### src/rtl/register_array_loader.sv
// Streams 3x3 convolution windows of a square feature map from SRAM into a
// register-array FIFO, one entry per cycle, inserting zero entries for padding.
module register_array_loader #(
   parameter int DW = 128,
   parameter int AW = 12
) (
   input  logic          SYS_CLK,
   input  logic          SYS_NRST,
   input  logic          start,
   input  logic [5:0]    pic_size,
   input  logic          padding,
   output logic          busy,
   output logic          done,
   output logic          sram_rd_en,
   output logic [AW-1:0] sram_rd_addr,
   input  logic [DW-1:0] sram_rd_data,
   output logic          register_array_write_enable,
   output logic [3:0]    register_array_write_addr_index,
   output logic [2:0]    register_array_write_addr_bit,
   output logic          register_array_write_rst,
   output logic [DW-1:0] register_array_write_data,
   output logic [3:0]    register_array_write_size,
   input  logic          register_array_full
);

   localparam int PW = (AW > 12) ? AW : 12;

   typedef enum logic [1:0] {
      ST_IDLE  = 2'd0,
      ST_RUN   = 2'd1,
      ST_DRAIN = 2'd2,
      ST_DONE  = 2'd3
   } state_t;

   state_t r_state;
   state_t w_state_next;

   logic [5:0]    r_pic;
   logic          r_pad;
   logic [5:0]    r_o;
   logic [5:0]    r_row;
   logic [5:0]    r_col;
   logic [1:0]    r_i;
   logic [1:0]    r_j;
   logic [2:0]    r_slot;

   logic          r_s1_valid;
   logic          r_s1_pad;
   logic          r_s1_fresh;
   logic [3:0]    r_s1_index;
   logic [2:0]    r_s1_slot;
   logic [DW-1:0] r_hold;

   logic signed [7:0] w_o_calc;
   logic              w_o_nonpos;
   logic signed [7:0] w_y;
   logic signed [7:0] w_x;
   logic              w_elem_pad;
   logic [PW-1:0]     w_addr_full;
   logic [3:0]        w_index;
   logic              w_last;
   logic              w_accept;
   logic              w_issue;

   // Output window count, evaluated on the raw inputs so it can be latched on start
   assign w_o_calc   = $signed({2'b00, pic_size}) - 8'sd2 + (padding ? 8'sd2 : 8'sd0);
   assign w_o_nonpos = (w_o_calc <= 8'sd0);

   assign w_y = $signed({2'b00, r_row}) + $signed({6'b000000, r_i}) - $signed({7'b0000000, r_pad});
   assign w_x = $signed({2'b00, r_col}) + $signed({6'b000000, r_j}) - $signed({7'b0000000, r_pad});
   assign w_elem_pad = (w_y < 8'sd0) || (w_y >= $signed({2'b00, r_pic})) ||
                       (w_x < 8'sd0) || (w_x >= $signed({2'b00, r_pic}));
   assign w_addr_full = PW'(w_y[5:0]) * PW'(r_pic) + PW'(w_x[5:0]);
   assign w_index     = {2'b00, r_i} * 4'd3 + {2'b00, r_j};
   assign w_last      = (r_row == r_o - 6'd1) && (r_col == r_o - 6'd1) &&
                        (r_i == 2'd2) && (r_j == 2'd2);

   // Stage 0 may issue only into an empty or draining stage 1
   assign w_accept = r_s1_valid && !register_array_full;
   assign w_issue  = (r_state == ST_RUN) && (!r_s1_valid || w_accept);

   assign sram_rd_en   = w_issue && !w_elem_pad;
   assign sram_rd_addr = sram_rd_en ? w_addr_full[AW-1:0] : '0;

   assign register_array_write_enable     = r_s1_valid;
   assign register_array_write_addr_index = r_s1_index;
   assign register_array_write_addr_bit   = r_s1_slot;
   assign register_array_write_rst        = r_s1_valid && r_s1_pad;
   assign register_array_write_data       = (!r_s1_valid || r_s1_pad) ? '0 :
                                            (r_s1_fresh ? sram_rd_data : r_hold);
   assign register_array_write_size       = 4'd9;

   always_ff @(posedge SYS_CLK) begin
      if (!SYS_NRST) r_state <= ST_IDLE;
      else           r_state <= w_state_next;
   end

   always_comb begin
      w_state_next = r_state;
      case (r_state)
         ST_IDLE:  if (start) w_state_next = w_o_nonpos ? ST_DONE : ST_RUN;
         ST_RUN:   if (w_issue && w_last) w_state_next = ST_DRAIN;
         ST_DRAIN: if (w_accept) w_state_next = ST_DONE;
         ST_DONE:  w_state_next = ST_IDLE;
         default:  w_state_next = ST_IDLE;
      endcase
   end

   always_comb begin
      busy = (r_state != ST_IDLE);
      done = (r_state == ST_DONE);
   end

   always_ff @(posedge SYS_CLK) begin
      if (!SYS_NRST) begin
         r_pic  <= '0;
         r_pad  <= 1'b0;
         r_o    <= '0;
         r_row  <= '0;
         r_col  <= '0;
         r_i    <= '0;
         r_j    <= '0;
         r_slot <= '0;
      end else begin
         if (r_state == ST_IDLE && start) begin
            r_pic  <= pic_size;
            r_pad  <= padding;
            r_o    <= w_o_calc[5:0];
            r_row  <= '0;
            r_col  <= '0;
            r_i    <= '0;
            r_j    <= '0;
            r_slot <= '0;
         end
         if (w_issue) begin
            if (r_j == 2'd2) begin
               r_j <= '0;
               if (r_i == 2'd2) begin
                  r_i    <= '0;
                  r_slot <= r_slot + 3'd1;
                  if (r_col == r_o - 6'd1) begin
                     r_col <= '0;
                     r_row <= r_row + 6'd1;
                  end else begin
                     r_col <= r_col + 6'd1;
                  end
               end else begin
                  r_i <= r_i + 2'd1;
               end
            end else begin
               r_j <= r_j + 2'd1;
            end
         end
      end
   end

   // Stage 1: fresh marks the cycle the SRAM word is on the bus; later stall
   // cycles replay it from r_hold.
   always_ff @(posedge SYS_CLK) begin
      if (!SYS_NRST) begin
         r_s1_valid <= 1'b0;
         r_s1_pad   <= 1'b0;
         r_s1_fresh <= 1'b0;
         r_s1_index <= '0;
         r_s1_slot  <= '0;
         r_hold     <= '0;
      end else begin
         if (r_s1_valid && r_s1_fresh) r_hold <= sram_rd_data;
         if (w_issue) begin
            r_s1_valid <= 1'b1;
            r_s1_pad   <= w_elem_pad;
            r_s1_fresh <= !w_elem_pad;
            r_s1_index <= w_index;
            r_s1_slot  <= r_slot;
         end else if (w_accept) begin
            r_s1_valid <= 1'b0;
            r_s1_fresh <= 1'b0;
         end else begin
            r_s1_fresh <= 1'b0;
         end
      end
   end

endmodule

### config.mk
export PLATFORM = ihp-sg13g2
export DESIGN_NAME = register_array_loader
export DESIGN_NICKNAME = d
export VERILOG_FILES = /design/src/rtl/register_array_loader.sv
export SDC_FILE = /design/constraint.sdc
export NUM_CORES = 1
export LEC_CHECK = 0
export BUFFER_PORTS_ARGS = -buffer_cell sg13g2_buf_2
export CAP_MARGIN = 0
export CELL_PAD_IN_SITES_DETAIL_PLACEMENT = 0
export CELL_PAD_IN_SITES_GLOBAL_PLACEMENT = 1
export CORE_MARGIN = 35
export CORE_UTILIZATION = 40
export CTS_BUF_LIST = sg13g2_buf_4
export DETAILED_ROUTE_END_ITERATION = 10
export PLACE_DENSITY = 0.83
export SKIP_CTS_REPAIR_TIMING = 1
export SYNTH_ARGS = -nofsm -noshare
export SYNTH_HDL_FRONTEND = slang
export SYNTH_SLANG_ARGS = --single-unit
### constraint.sdc
create_clock -name SYS_CLK -period 8.6 [get_ports SYS_CLK]
set_clock_uncertainty 0.05 [all_clocks]
set_input_delay 0.86 -clock SYS_CLK [delete_from_list [all_inputs] [get_ports SYS_CLK]]
set_output_delay 0.86 -clock SYS_CLK [all_outputs]
set_load 0.01 [all_outputs]
## After elaboration in Yosys (flattened, before gate mapping)

Index checks and enable logic that the tools add are counted.

| word-level totals | value |
|---|---|
| register bits after elaboration | 172 |
| latch bits | 0 |
| RAM bits | 0 |
| memory bits (read-only) | 0 |
| bits of input ports | 139 |
| output and inout port bits | 156 |
| word-level logic and storage cells | 102 |
| memories kept | 0 |

| cells by class | value |
|---|---|
| add/subtract/negate cells | 14 |
| multipliers | 2 |
| divide/modulo/power cells | 0 |
| $lt $le $gt $ge | 5 |
| eq/ne operators | 10 |
| shifts and indexed selects | 0 |
| muxes and demuxes | 32 |
| bitwise gates (word level) | 0 |
| reductions and logical operators | 24 |

Operators with widths:

| operator | number |
|---|---|
| 128-bit two-way mux | 2 |
| 6-bit two-way mux | 10 |
| 2-bit two-way mux | 12 |
| 8-bit by 7-bit greater-or-equal comparator with 1-bit output | 2 |
| 8-bit by 1-bit < comparator with 1-bit output (second input constant) | 2 |
| 7-bit by 1-bit subtractor with 8-bit output | 2 |
| 6-bit by 2-bit adder with 7-bit output | 2 |
| 12-bit by 6-bit adder with 12-bit output | 1 |
| 6-bit by 1-bit adder with 6-bit output (second input constant) | 2 |
| 6-bit equality test | 2 |
| 6-bit by 6-bit multiplier with 12-bit output | 1 |
| 12-bit two-way mux | 1 |
| 3-bit two-way mux | 4 |
| 1-bit logical AND | 10 |
| 7-bit by 3-bit adder with 8-bit output | 1 |
| 2-bit equality test (second input constant) | 4 |
| 8-bit by 1-bit <= comparator with 1-bit output (second input constant) | 1 |
| 2-bit one-hot mux with 4 select lines | 1 |
| 6-bit by 2-bit subtractor with 7-bit output (second input constant) | 1 |
| 2-bit nonzero test | 3 |
| 6-bit by 1-bit subtractor with 6-bit output (second input constant) | 1 |
| 1-bit logical OR | 5 |
| 2-bit by 1-bit adder with 2-bit output (second input constant) | 2 |
| 4-bit by 2-bit adder with 4-bit output | 1 |
| other kinds (10) | 14 |

## Logic depth before layout (Yosys ltp)

Gate-level depths: netlist of the first run.

| logic depth | value |
|---|---|
| depth after elaboration | 9 |
| mapped depth | 23 |
| gate-level depth less buffers | 15 |

## Least setup slack after synthesis of the first run

OpenSTA, ideal clock, no wires.

| timing | value |
|---|---|
| path kind | reg-to-output |
| from | reg r_i[1] |
| to | out sram_rd_addr[10] |
| data arrival time | 2.684 ns |
| data required time | 7.690 ns |
| setup slack | 5.006 ns |
| stages on the path, launching flop included | 22 |
| buffers on the path | 6 |
| cell sequence | dfrbpq_1 > buf_8 > or2_1 > buf_4 > a21oi_1 > a221oi_1 > buf_2 > mux2_1 > buf_2 > xor2_1 > xnor2_1 > xor2_1 > xnor2_1 > xnor2_1 > o21ai_1 > and4_1 > buf_8 > a21o_2 > buf_8 > a22oi_1 > nor3_2 > mux2_1 |

| between the ends | value |
|---|---|
| cells in the longest elaborated chain, start to end | 9 |
| elaborated cells on any way between the ends | 12 |
| those cells by class | add/sub (3); mul (1); order compare (2); mux (1); reduce/logical (5) |

Ends and longest elaborated chain:

| item | RTL line | text |
|---|---|---|
| from (decl) | 43 | `logic [1:0] r_i;` |
| from (signal assigned) | 148 | `r_i <= r_i + 2'd1;` |
| 6-bit by 2-bit adder with 7-bit output * | 69 | `assign w_y = $signed({2'b00, r_row}) + $signed({6'b000000, r_i}) - $signed({7'b0000000, r_pad});` |
| 7-bit by 1-bit subtractor with 8-bit output * | 69 |  |
| parallel branches: the longest is 6 deep, another holds 6-bit by 6-bit multiplier with 12-bit output | n/a |  |
| 12-bit two-way mux * | 83 | `assign sram_rd_addr = sram_rd_en ? w_addr_full[AW-1:0] : '0;` |
| to (decl) | 15 | `output logic [AW-1:0] sram_rd_addr,` |

Mark *: on every way between the ends.

## Final worst setup path of the first run

| timing | value |
|---|---|
| from | reg r_i[0] |
| to | out sram_rd_addr[10] |

The elaborated chain is that of the path after synthesis.

==> results.md, run 1 <==
- Mapped Avg Cell Area: 12.8 µm²
- I/O Buffers: 290
- CP arrival: 4.05 ns
- Largest net degree at the start of global routing: 17
- Pins over their fanout limit: 1
- Worst slew pin tran: 0.746 ns
- CTS tree: built
- Fin cells: 2,347
- Setup total negative slack: 0 ns
- DP Wirelength: 52.5 mm
- GR peak layer: Metal2
- Die width: 314 µm
- Hold Path Class: flip-flop to flip-flop
- Pwr dens: 60.6 nW/µm²
- Clock-pin slew on the worst setup and hold paths: 0.05 ns
- Cell variety after synth: 37
- Via density: 5.81
- Status: complete, but fails checks
- Row cnt: 63
- Register area share after synthesis: 35.3%
- Final setup margin: 3.64 ns
- Ranking of synthesized cells by area: dfrbpq_1, a21oi_1, nand2_1
- Synth top area share: 35.3%
- Global placer's final weighted congestion: 0.567
- Ports: 295
- Worst setup path startpoint: r_i[0]$_SDFF_PN0_
- Max Cap Viol: 0
- H-tree Lvls: 5
- Worst Path Max Fanout: 8
- Total power: 1.69 mW
- Clock Tree Root: buf_4
- Final nets: 2,477
- Critical path class: flip-flop to primary output
- Metal2 Use GR: 20.8%
- TritonCTS Buffers: 49
- Die Height: 314 µm
- Max-slew headroom: 70.2%
- Inst Count DP: 2,287
- Crit path capture: sram_rd_addr[10]
- Drt total wl: 63.0 mm
- Pins Over Slew Limit: 0
- Routed Metal2 length: 34.2 mm
- Reg-to-Reg End: r_s1_pad$_SDFFE_PN0P_
- Worst reg2reg path depth: 13
- TritonCTS sink count: 171
- Worst EP required: 7.69 ns
- Part of the cycle the worst path needs: 57.7%
- Period minus WS final: 4.96 ns
- First-pass GRT wire length: 94.0 mm
- Residual DRC count: 0
- Worst VDD drop: 0.00300 V
- N_diodes: 0
- Number of global-route vias before repair: 13,500
- R2r setup slk: 5.26 ns
- Routed length on Metal3: 26.5 mm
- Failing checks: fanout limit
- Core area: 58,000 µm²
- Setup slack at placement: 4.08 ns
- Startpoint Class: flip-flop
- Synth Register Bits: 171
- Antenna-violating nets left: 0
- Commonest non-fill, non-tap cells in the layout: nand2_1, a21oi_1, buf_2
- Endpoint class of the critical path: primary output
- Synthesized cell area: 23,700 µm²
- Commonest non-fill, non-tap cell in the layout: nand2_1
- Reg area: 8380 µm²
- # fillers: 3,675
- Routed WL per cell: 26.9 µm
- Share of layout cells above drive strength 1: 15.0%
- Tap Cells: 0
- Grt Metal4 use: 0.322%
- DR pass1 iterations: 5
- Pleak: 1940 nW
- Via count: 13,600
- Initial antenna violation count: 0
- YS warnings: 1
- CTS Buffer Depth: 3
- Drt initial violations: 755
- GRT Metal3 Usage: 12.2%
- Final hold viol count: 0
- R2r startpoint: r_i[0]$_SDFF_PN0_
- Total track usage: 8.10%
- Post-Synthesis Cells: 1,856
- Area delta synth->final: 17.7%
- Dominant cell type by area after synthesis: dfrbpq_1
- Worst-Skew Late Latency: 0.41 ns
- FMAX: 0.202 GHz
- RSZ-0062 raised after global routing: no
- Area of the multi-input gates: 13,300 µm²
- # setup viols final: 0
- Grt ovf: 0
- Die area: 98,300 µm²
- Metal4 wire length: 2.35 mm
- Starting Density: 40.9%
## Yosys cell counts, drive strengths merged
cell type / n
buf: 223
a21o: 21
nor4: 11
a22oi: 17
xor2: 22
mux2: 26
nor3: 36
inv: 29
and4: 3
nand4: 10
nand3b: 5
or2: 17
nand3: 158
and3: 9
nand2b: 145
and2: 23
o21ai: 59
a221oi: 21
nor2b: 20
nand2: 340
xnor2: 64
tiehi: 1
or4: 3
tielo: 1
dfrbpq: 171
a21oi: 322
or3: 4
nor2: 95
## how the worst min path moves through the flow
stage                                               startpoint  slack (ns)                                               to  depth (start not counted)
3_5_place_dp                           r_hold[54]$_SDFFE_PN0P_        0.24                          r_hold[54]$_SDFFE_PN0P_                          2
5_1_grt                               r_hold[103]$_SDFFE_PN0P_        0.27                         r_hold[103]$_SDFFE_PN0P_                          2
4_1_cts                                r_hold[54]$_SDFFE_PN0P_        0.25                          r_hold[54]$_SDFFE_PN0P_                          2
6_report       register_array_write_addr_index[2]$_SDFFE_PN0P_        0.25  register_array_write_addr_index[2]$_SDFFE_PN0P_                          2
2_1_floorplan                            r_s1_pad$_SDFFE_PN0P_        0.22                            r_s1_pad$_SDFFE_PN0P_                          2
3_3_place_gp                           r_hold[60]$_SDFFE_PN0P_        0.24                          r_hold[60]$_SDFFE_PN0P_                          2
## metal layers
metal   up-vias  part of all wire (%)
Metal4        5                   3.7
Metal2     6183                    54
Metal1     7102                     -
Metal3      354                    42
Metal5        -                 0.041
## per-stage QoR
| step | hold WS [ns] | area [µm²] | util [%] |
|---|---|---|---|
| after floorplan | 0.221 | 25000 | - |
| after global placement | 0.236 | 27100 | 46.8 |
| after detailed placement | 0.241 | 27100 | 46.8 |
| after CTS | 0.253 | 27900 | 48.2 |
| after global routing | 0.270 | 27900 | 48.2 |
| final | 0.246 | 27900 | 48.2 |
## cell families (layout without fill, tap and decap cells)
family                    count (synthesis)  after routing  share of synthesized area (%)
AOI/OAI and AO/OA                       440            440                           17.8
xor gates and xnor gates                 86             86                           5.26
buffers and inverters                   252            570                           8.48
DFF                                     171            171                           35.3
muxes                                    26             26                           1.99
other                                     2            175                         0.0612
and+or+nand+nor                         879            879                           31.1
## cell type report
class / instances / share of cell area (%)
clock buffers: 49 / 2.55
tie cells: 175 / 4.55
flip-flops and latches: 171 / 30.0
clock inverters: 11 / 0.214
inverters: 29 / 0.578
repair buffers: 481 / 14.4
multi-input cells: 1431 / 47.7
## sequential cells by signal, indices dropped and copies added (netlist names)
signal / cells
r_col: 6
r_hold: 128
r_i: 2
r_j: 2
r_o: 5
r_pad: 1
r_pic: 6
r_row: 6
r_s1_fresh: 1
r_s1_pad: 1
r_slot: 3
r_state: 2
register_array_write_addr_bit: 3
register_array_write_addr_index: 4
register_array_write_enable: 1
## worst max-delay path: stages, from the launching register on
cell	delay (ns)
dfrbpq_1	0.21
buf_1	0.17
a22oi_1	0.22
or2_1	0.16
a221oi_1	0.59
xnor2_1	0.51
a21o_1	0.20
o21ai_1	0.05
a221oi_1	0.16
xnor2_1	0.18
xnor2_1	0.20
o21ai_1	0.13
and4_1	0.22
a21o_2	0.15
a22oi_1	0.09
nor3_2	0.13
mux2_1	0.18
buf_2	0.09
## where the power goes
group          internal (mW)  switching [mW]
clock                  0.213           0.214
sequential              1.08         0.00579
combinational         0.0644           0.111
total                   1.36           0.331
(Power assumes the default switching activity.)
==> inputs of run 2 (changes only) <==
- ABC_AREA: not set -> 1
- CORE_UTILIZATION: 40 -> 38
- PLACE_DENSITY: 0.83 -> 0.84
- clock period: 8.6 -> 4.36 ns (I/O delays scaled with it)
==> results.md, run 2 <==
- Status: complete, but fails checks
- Failing checks: fanout limit
- Ports: 295
- Die area: 91,300 µm²
- Part of the cycle the worst path needs: 87.2%
- # fillers: 3,330
- Inst Count DP: 2,060
- Worst-Skew Late Latency: 0.39 ns
- Starting Density: 39.0%
- Largest net degree at the start of global routing: 17
- Tap Cells: 0
- Pins Over Slew Limit: 0
- Post-Synthesis Cells: 1,572
- Startpoint Class: flip-flop
- Final hold viol count: 0
- Total track usage: 7.61%
- TritonCTS sink count: 171
- Dominant cell type by area after synthesis: dfrbpq_1
- Number of global-route vias before repair: 11,700
- I/O Buffers: 290
- H-tree Lvls: 5
- TritonCTS Buffers: 49
- First-pass GRT wire length: 80.4 mm
- Mapped Avg Cell Area: 13.0 µm²
- Final nets: 2,250
- Commonest non-fill, non-tap cell in the layout: a21oi_1
- Most frequent CP cell: nand2_2
- Synthesized cell area: 20,500 µm²
- Largest Register: r_hold
- FMAX: 0.263 GHz
- Worst VDD drop: 0.00408 V
- Crit-path leading delay family: simple AND/OR/NAND/NOR gates
- Worst slew pin tran: 0.336 ns
- Crit-path max cell delay: 0.27 ns
- Area delta synth->final: 23.1%
- Post-synth top flop: dfrbpq_1
- Row cnt: 60
- Worst Path Buf+Inv: 4
- Ranking of synthesized cells by area: dfrbpq_1, a21oi_1, o21ai_1
- N_diodes: 0
- RSZ-0062 raised after global routing: no
- Commonest non-fill, non-tap cells in the layout: a21oi_1, o21ai_1, buf_2
- Max Cap Viol: 0
- Core area: 52,600 µm²
- Antenna-violating nets left: 0
- Global placer's final weighted congestion: 0.596
- CTS tree: built
- CTS Buffer Depth: 3
- Die Height: 302 µm
- Period minus WS final: 3.80 ns
- DP Wirelength: 46.2 mm
- Via count: 11,700
- Die width: 302 µm
- Register area share after synthesis: 40.9%
- Critical path class: flip-flop to primary output
- Initial antenna violation count: 0
- Worst EP required: 3.87 ns
- CP arrival: 3.32 ns
- Worst Path Max Fanout: 7
- Reg area: 8380 µm²
- Routed WL per cell: 26.0 µm
- Number of flip-flops in the largest register: 128
- Residual DRC count: 0
- Clock-pin slew on the worst setup and hold paths: 0.05 ns
- Drt total wl: 55.1 mm
- Top cells by count, synth: a21oi_1, o21ai_1, inv_1, dfrbpq_1, buf_1
- Clock Tree Root: buf_4
- Cell variety after synth: 34
- Synth Register Bits: 171
- Share of layout cells above drive strength 1: 18.1%
- Critical-path top delay cell: dfrbpq_1
- Synth top area share: 40.9%
- Max-slew headroom: 86.6%
- Endpoint class of the critical path: primary output
- # setup viols final: 0
- Grt ovf: 0
- YS warnings: 1
- DR pass1 iterations: 5
- Top-count cell post-synth: a21oi_1
- Hold Path Class: input pin to flip-flop
- Setup total negative slack: 0 ns
- Fin cells: 2,120
- Pins over their fanout limit: 1
- Drt initial violations: 624
- Pwr dens: 146 nW/µm²
- Pleak: 1790 nW
- Area of the multi-input gates: 9900 µm²
- Via density: 5.52
run 2: cell count changes after synthesis, sizes merged, moves of 12 or more:
cell    before  now
a22oi       17    3
nand3      158   60
mux2        26    0
o21ai       59  302
nor3        36   21
buf        223  118
nand2      340  132
a221oi      21    3
inv         29  225
or2         17    0
and2        23    7
a21o        21    9
nand2b     145   10
nor2        95   79
run 2: cell families after synthesis:
group / after synthesis / synth area share (%)
xor gates and xnor gates: 84 / 5.95
and+or+nand+nor: 338 / 14.0
DFF: 171 / 40.9
buffers and inverters: 343 / 10.7
other: 2 / 0.0709
AOI/OAI and AO/OA: 634 / 28.4
run 2: stage by stage:
stage / setup slack, ns / util [%] / total power, mW / instance area, µm² / hold slack, ns
after floorplan: 1.50 / - / 2.66 / 21700 / 0.219
after global placement: 1.13 / 46.5 / 2.84 / 24400 / 0.226
after detailed placement: 1.00 / 46.5 / 2.86 / 24400 / 0.230
after CTS: 0.555 / 48.0 / 3.71 / 25200 / 0.167
after global routing: 0.205 / 48.0 / 3.86 / 25200 / 0.137
final: 0.559 / 48.0 / 3.69 / 25200 / 0.202
run 2: layer usage:
layer	track usage (%)	up-vias	routed length (µm)
Metal3	12.4	198	24300
Metal2	18.5	5264	29600
Metal4	0.112	0	1180
Metal5	0	-	0
Metal1	-	6232	-
run 2: report_power, final:
part | switching (mW) | internal [mW] | total [mW]
registers | 0.0252 | 2.17 | 2.20
logic | 0.407 | 0.224 | 0.631
clock network | 0.436 | 0.420 | 0.858
run 2: final timing paths:
| path | start | slack [ns] | to | cells past startpoint |
|---|---|---|---|---|
| max | r_pad$_SDFFE_PN0P_ | 0.56 | sram_rd_addr[10] | 29 |
| min | sram_rd_data[48] | 0.20 | r_hold[48]$_SDFFE_PN0P_ | 3 |
| max reg2reg | r_pic[0]$_SDFFE_PN0P_ | 1.84 | r_row[4]$_SDFF_PN0_ | 17 |
| min reg2reg | register_array_write_addr_bit[0]$_SDFFE_PN0P_ | 0.24 | register_array_write_addr_bit[0]$_SDFFE_PN0P_ | 2 |
run 2: tightest hold or removal path: cells and delay by family:
kind | cells | cell delay [ns]
buffers and inverters | 1 | 0.06
AOI/OAI and AO/OA | 2 | 0.13
run 2: layout make-up:
class	count	share of cell area, %
Multi-Input combinational cell	1056	39.3
Sequential cell	171	33.2
Timing Repair Buffer	433	14.5
Tie cell	175	5.04
Inverter	225	4.88
Clock buffer	49	2.82
Clock inverter	11	0.237
==> inputs of run 3 (changes only) <==
- CORE_ASPECT_RATIO: not set -> 2
- CTS_BUF_LIST: sg13g2_buf_4 -> sg13g2_buf_16
==> results.md, run 3 (synthesized netlist as in run 2, its figures left out) <==
- Status: complete, but fails checks
- Failing checks: fanout limit
- Pins over their fanout limit: 1
- R2r setup slk: 1.70 ns
- Hold Path Class: flip-flop to flip-flop
- Endpoint class of the critical path: primary output
- Worst EP required: 3.87 ns
- Number of global-route vias before repair: 11,700
- Most frequent CP cell: nand2_2
- Via count: 12,100
- FMAX: 0.267 GHz
- Total track usage: 8.02%
- Worst VDD drop: 0.00585 V
- Routed WL per cell: 27.5 µm
- Final hold viol count: 0
- Hold Path Stages: 2
- Final Util: 50.2%
- I/O Buffers: 290
- Die width: 234 µm
- Pins Over Slew Limit: 0
- Metal4 wire length: 2.78 mm
- Drt initial violations: 554
- Min-delay src: register_array_write_addr_bit[1]$_SDFFE_PN0P_
- Max Cap Viol: 0
- Reg-to-Reg End: r_row[4]$_SDFF_PN0_
- Global placer's final weighted congestion: 0.602
- Drt total wl: 58.3 mm
- Critical-path top delay cell: dfrbpq_1
- Die area: 93,300 µm²
- Largest Register: r_hold
- Row cnt: 86
- Crit-path max cell delay: 0.28 ns
- H-tree Lvls: 5
- Worst Path Max Fanout: 7
- Area delta synth->final: 30.5%
- Tap Cells: 0
- Share of layout cells above drive strength 1: 18.1%
- Part of the cycle the worst path needs: 85.8%
- DP Wirelength: 49.7 mm
- Worst slew pin tran: 0.392 ns
- # setup viols final: 0
- Core area: 53,200 µm²
- Clock Tree Root: buf_16
- CTS tree: built
- Setup total negative slack: 0 ns
- Commonest non-fill, non-tap cells in the layout: a21oi_1, o21ai_1, buf_2
- Final nets: 2,250
- TritonCTS sink count: 171
- Worst reg2reg path depth: 17
- N_diodes: 0
- Via density: 5.69
- Residual DRC count: 0
- Commonest non-fill, non-tap cell in the layout: a21oi_1
- TritonCTS Buffers: 49
- Grt ovf: 0
- RSZ-0062 raised after global routing: no
- R2r startpoint: r_pic[0]$_SDFFE_PN0P_
- Critical path class: flip-flop to primary output
- First-pass GRT wire length: 84.8 mm
- Pwr dens: 192 nW/µm²
- Antenna-violating nets left: 0
- Ports: 295
- Largest net degree at the start of global routing: 17
- Worst-Skew Late Latency: 0.29 ns
- Routed length on Metal3: 26.7 mm
- CP arrival: 3.26 ns
- CTS Buffer Depth: 3
- Starting Density: 38.5%
- Startpoint Class: flip-flop
- Routed Metal2 length: 28.8 mm
- Number of flip-flops in the largest register: 128
- Hold Crit Endpoint: register_array_write_addr_bit[1]$_SDFFE_PN0P_
- Period minus WS final: 3.74 ns
- Die Height: 398 µm
- Initial antenna violation count: 0
- Pleak: 1790 nW
- Clock-pin slew on the worst setup and hold paths: 0.02 ns
- Max-slew headroom: 84.4%
- DR pass1 iterations: 4
==> run 3: cell count changes in the layout (fill, tap and decap cells not counted) <==
cell,previous run,this run
buf_4,49,0
buf_16,0,49
==> run 3: per-layer routing <==
metal	global-route usage (%)	vias to the layer above	part of all wire, %
Metal1	-	6263	-
Metal2	19.0	5469	49
Metal3	13.1	332	46
Metal4	0.537	0	4.8
Metal5	0	-	0
==> run 3: cell type report <==
cell class / count / area [µm²]
multi-input combinational: 1056 / 9900
tie: 175 / 1270
clock inverter: 11 / 59.9
timing repair buffer: 433 / 3670
sequential: 171 / 8380
clock buffer: 49 / 2220
fill: 3240 / 26500
inverter: 225 / 1230
==> run 3: power breakdown <==
part	total [mW]	switching (mW)	internal (mW)
sequential	2.22	0.0288	2.19
combinational	0.642	0.416	0.225
clock	2.26	0.628	1.63
total	5.12	1.07	4.05
==> run 3: worst max-delay path, delay by kind of cell, from the launching register on <==
family                 cells  cell delay, ns
AO/OA/AOI/OAI              2            0.23
flip-flops                 1            0.28
buffers and inverters      1            0.11
AND/OR/NAND/NOR           23            2.14
XOR/XNOR                   1            0.17
==> run 3: per-stage QoR <==
stage	setup slack [ns]	hold WS (ns)	instance area, µm²	cells	power (mW)
finish	0.617	0.233	26700	2120	5.12
detailed placement	0.948	0.230	24400	2060	2.87
global placement	0.982	0.228	24400	2060	2.86
CTS	0.611	0.236	26700	2120	5.14
floorplan	1.50	0.219	21700	1745	2.66
global route	0.263	0.250	26700	2120	5.30
==> run 3: how the worst max path moves through the flow <==
stage / to / start
floorplan: sram_rd_addr[10] / r_i[1]$_SDFF_PN0_
global placement: sram_rd_addr[10] / r_pad$_SDFFE_PN0P_
detailed placement: sram_rd_addr[11] / r_pad$_SDFFE_PN0P_
CTS: sram_rd_addr[10] / r_pad$_SDFFE_PN0P_
global route: sram_rd_addr[11] / r_pad$_SDFFE_PN0P_
finish: sram_rd_addr[11] / r_pad$_SDFFE_PN0P_
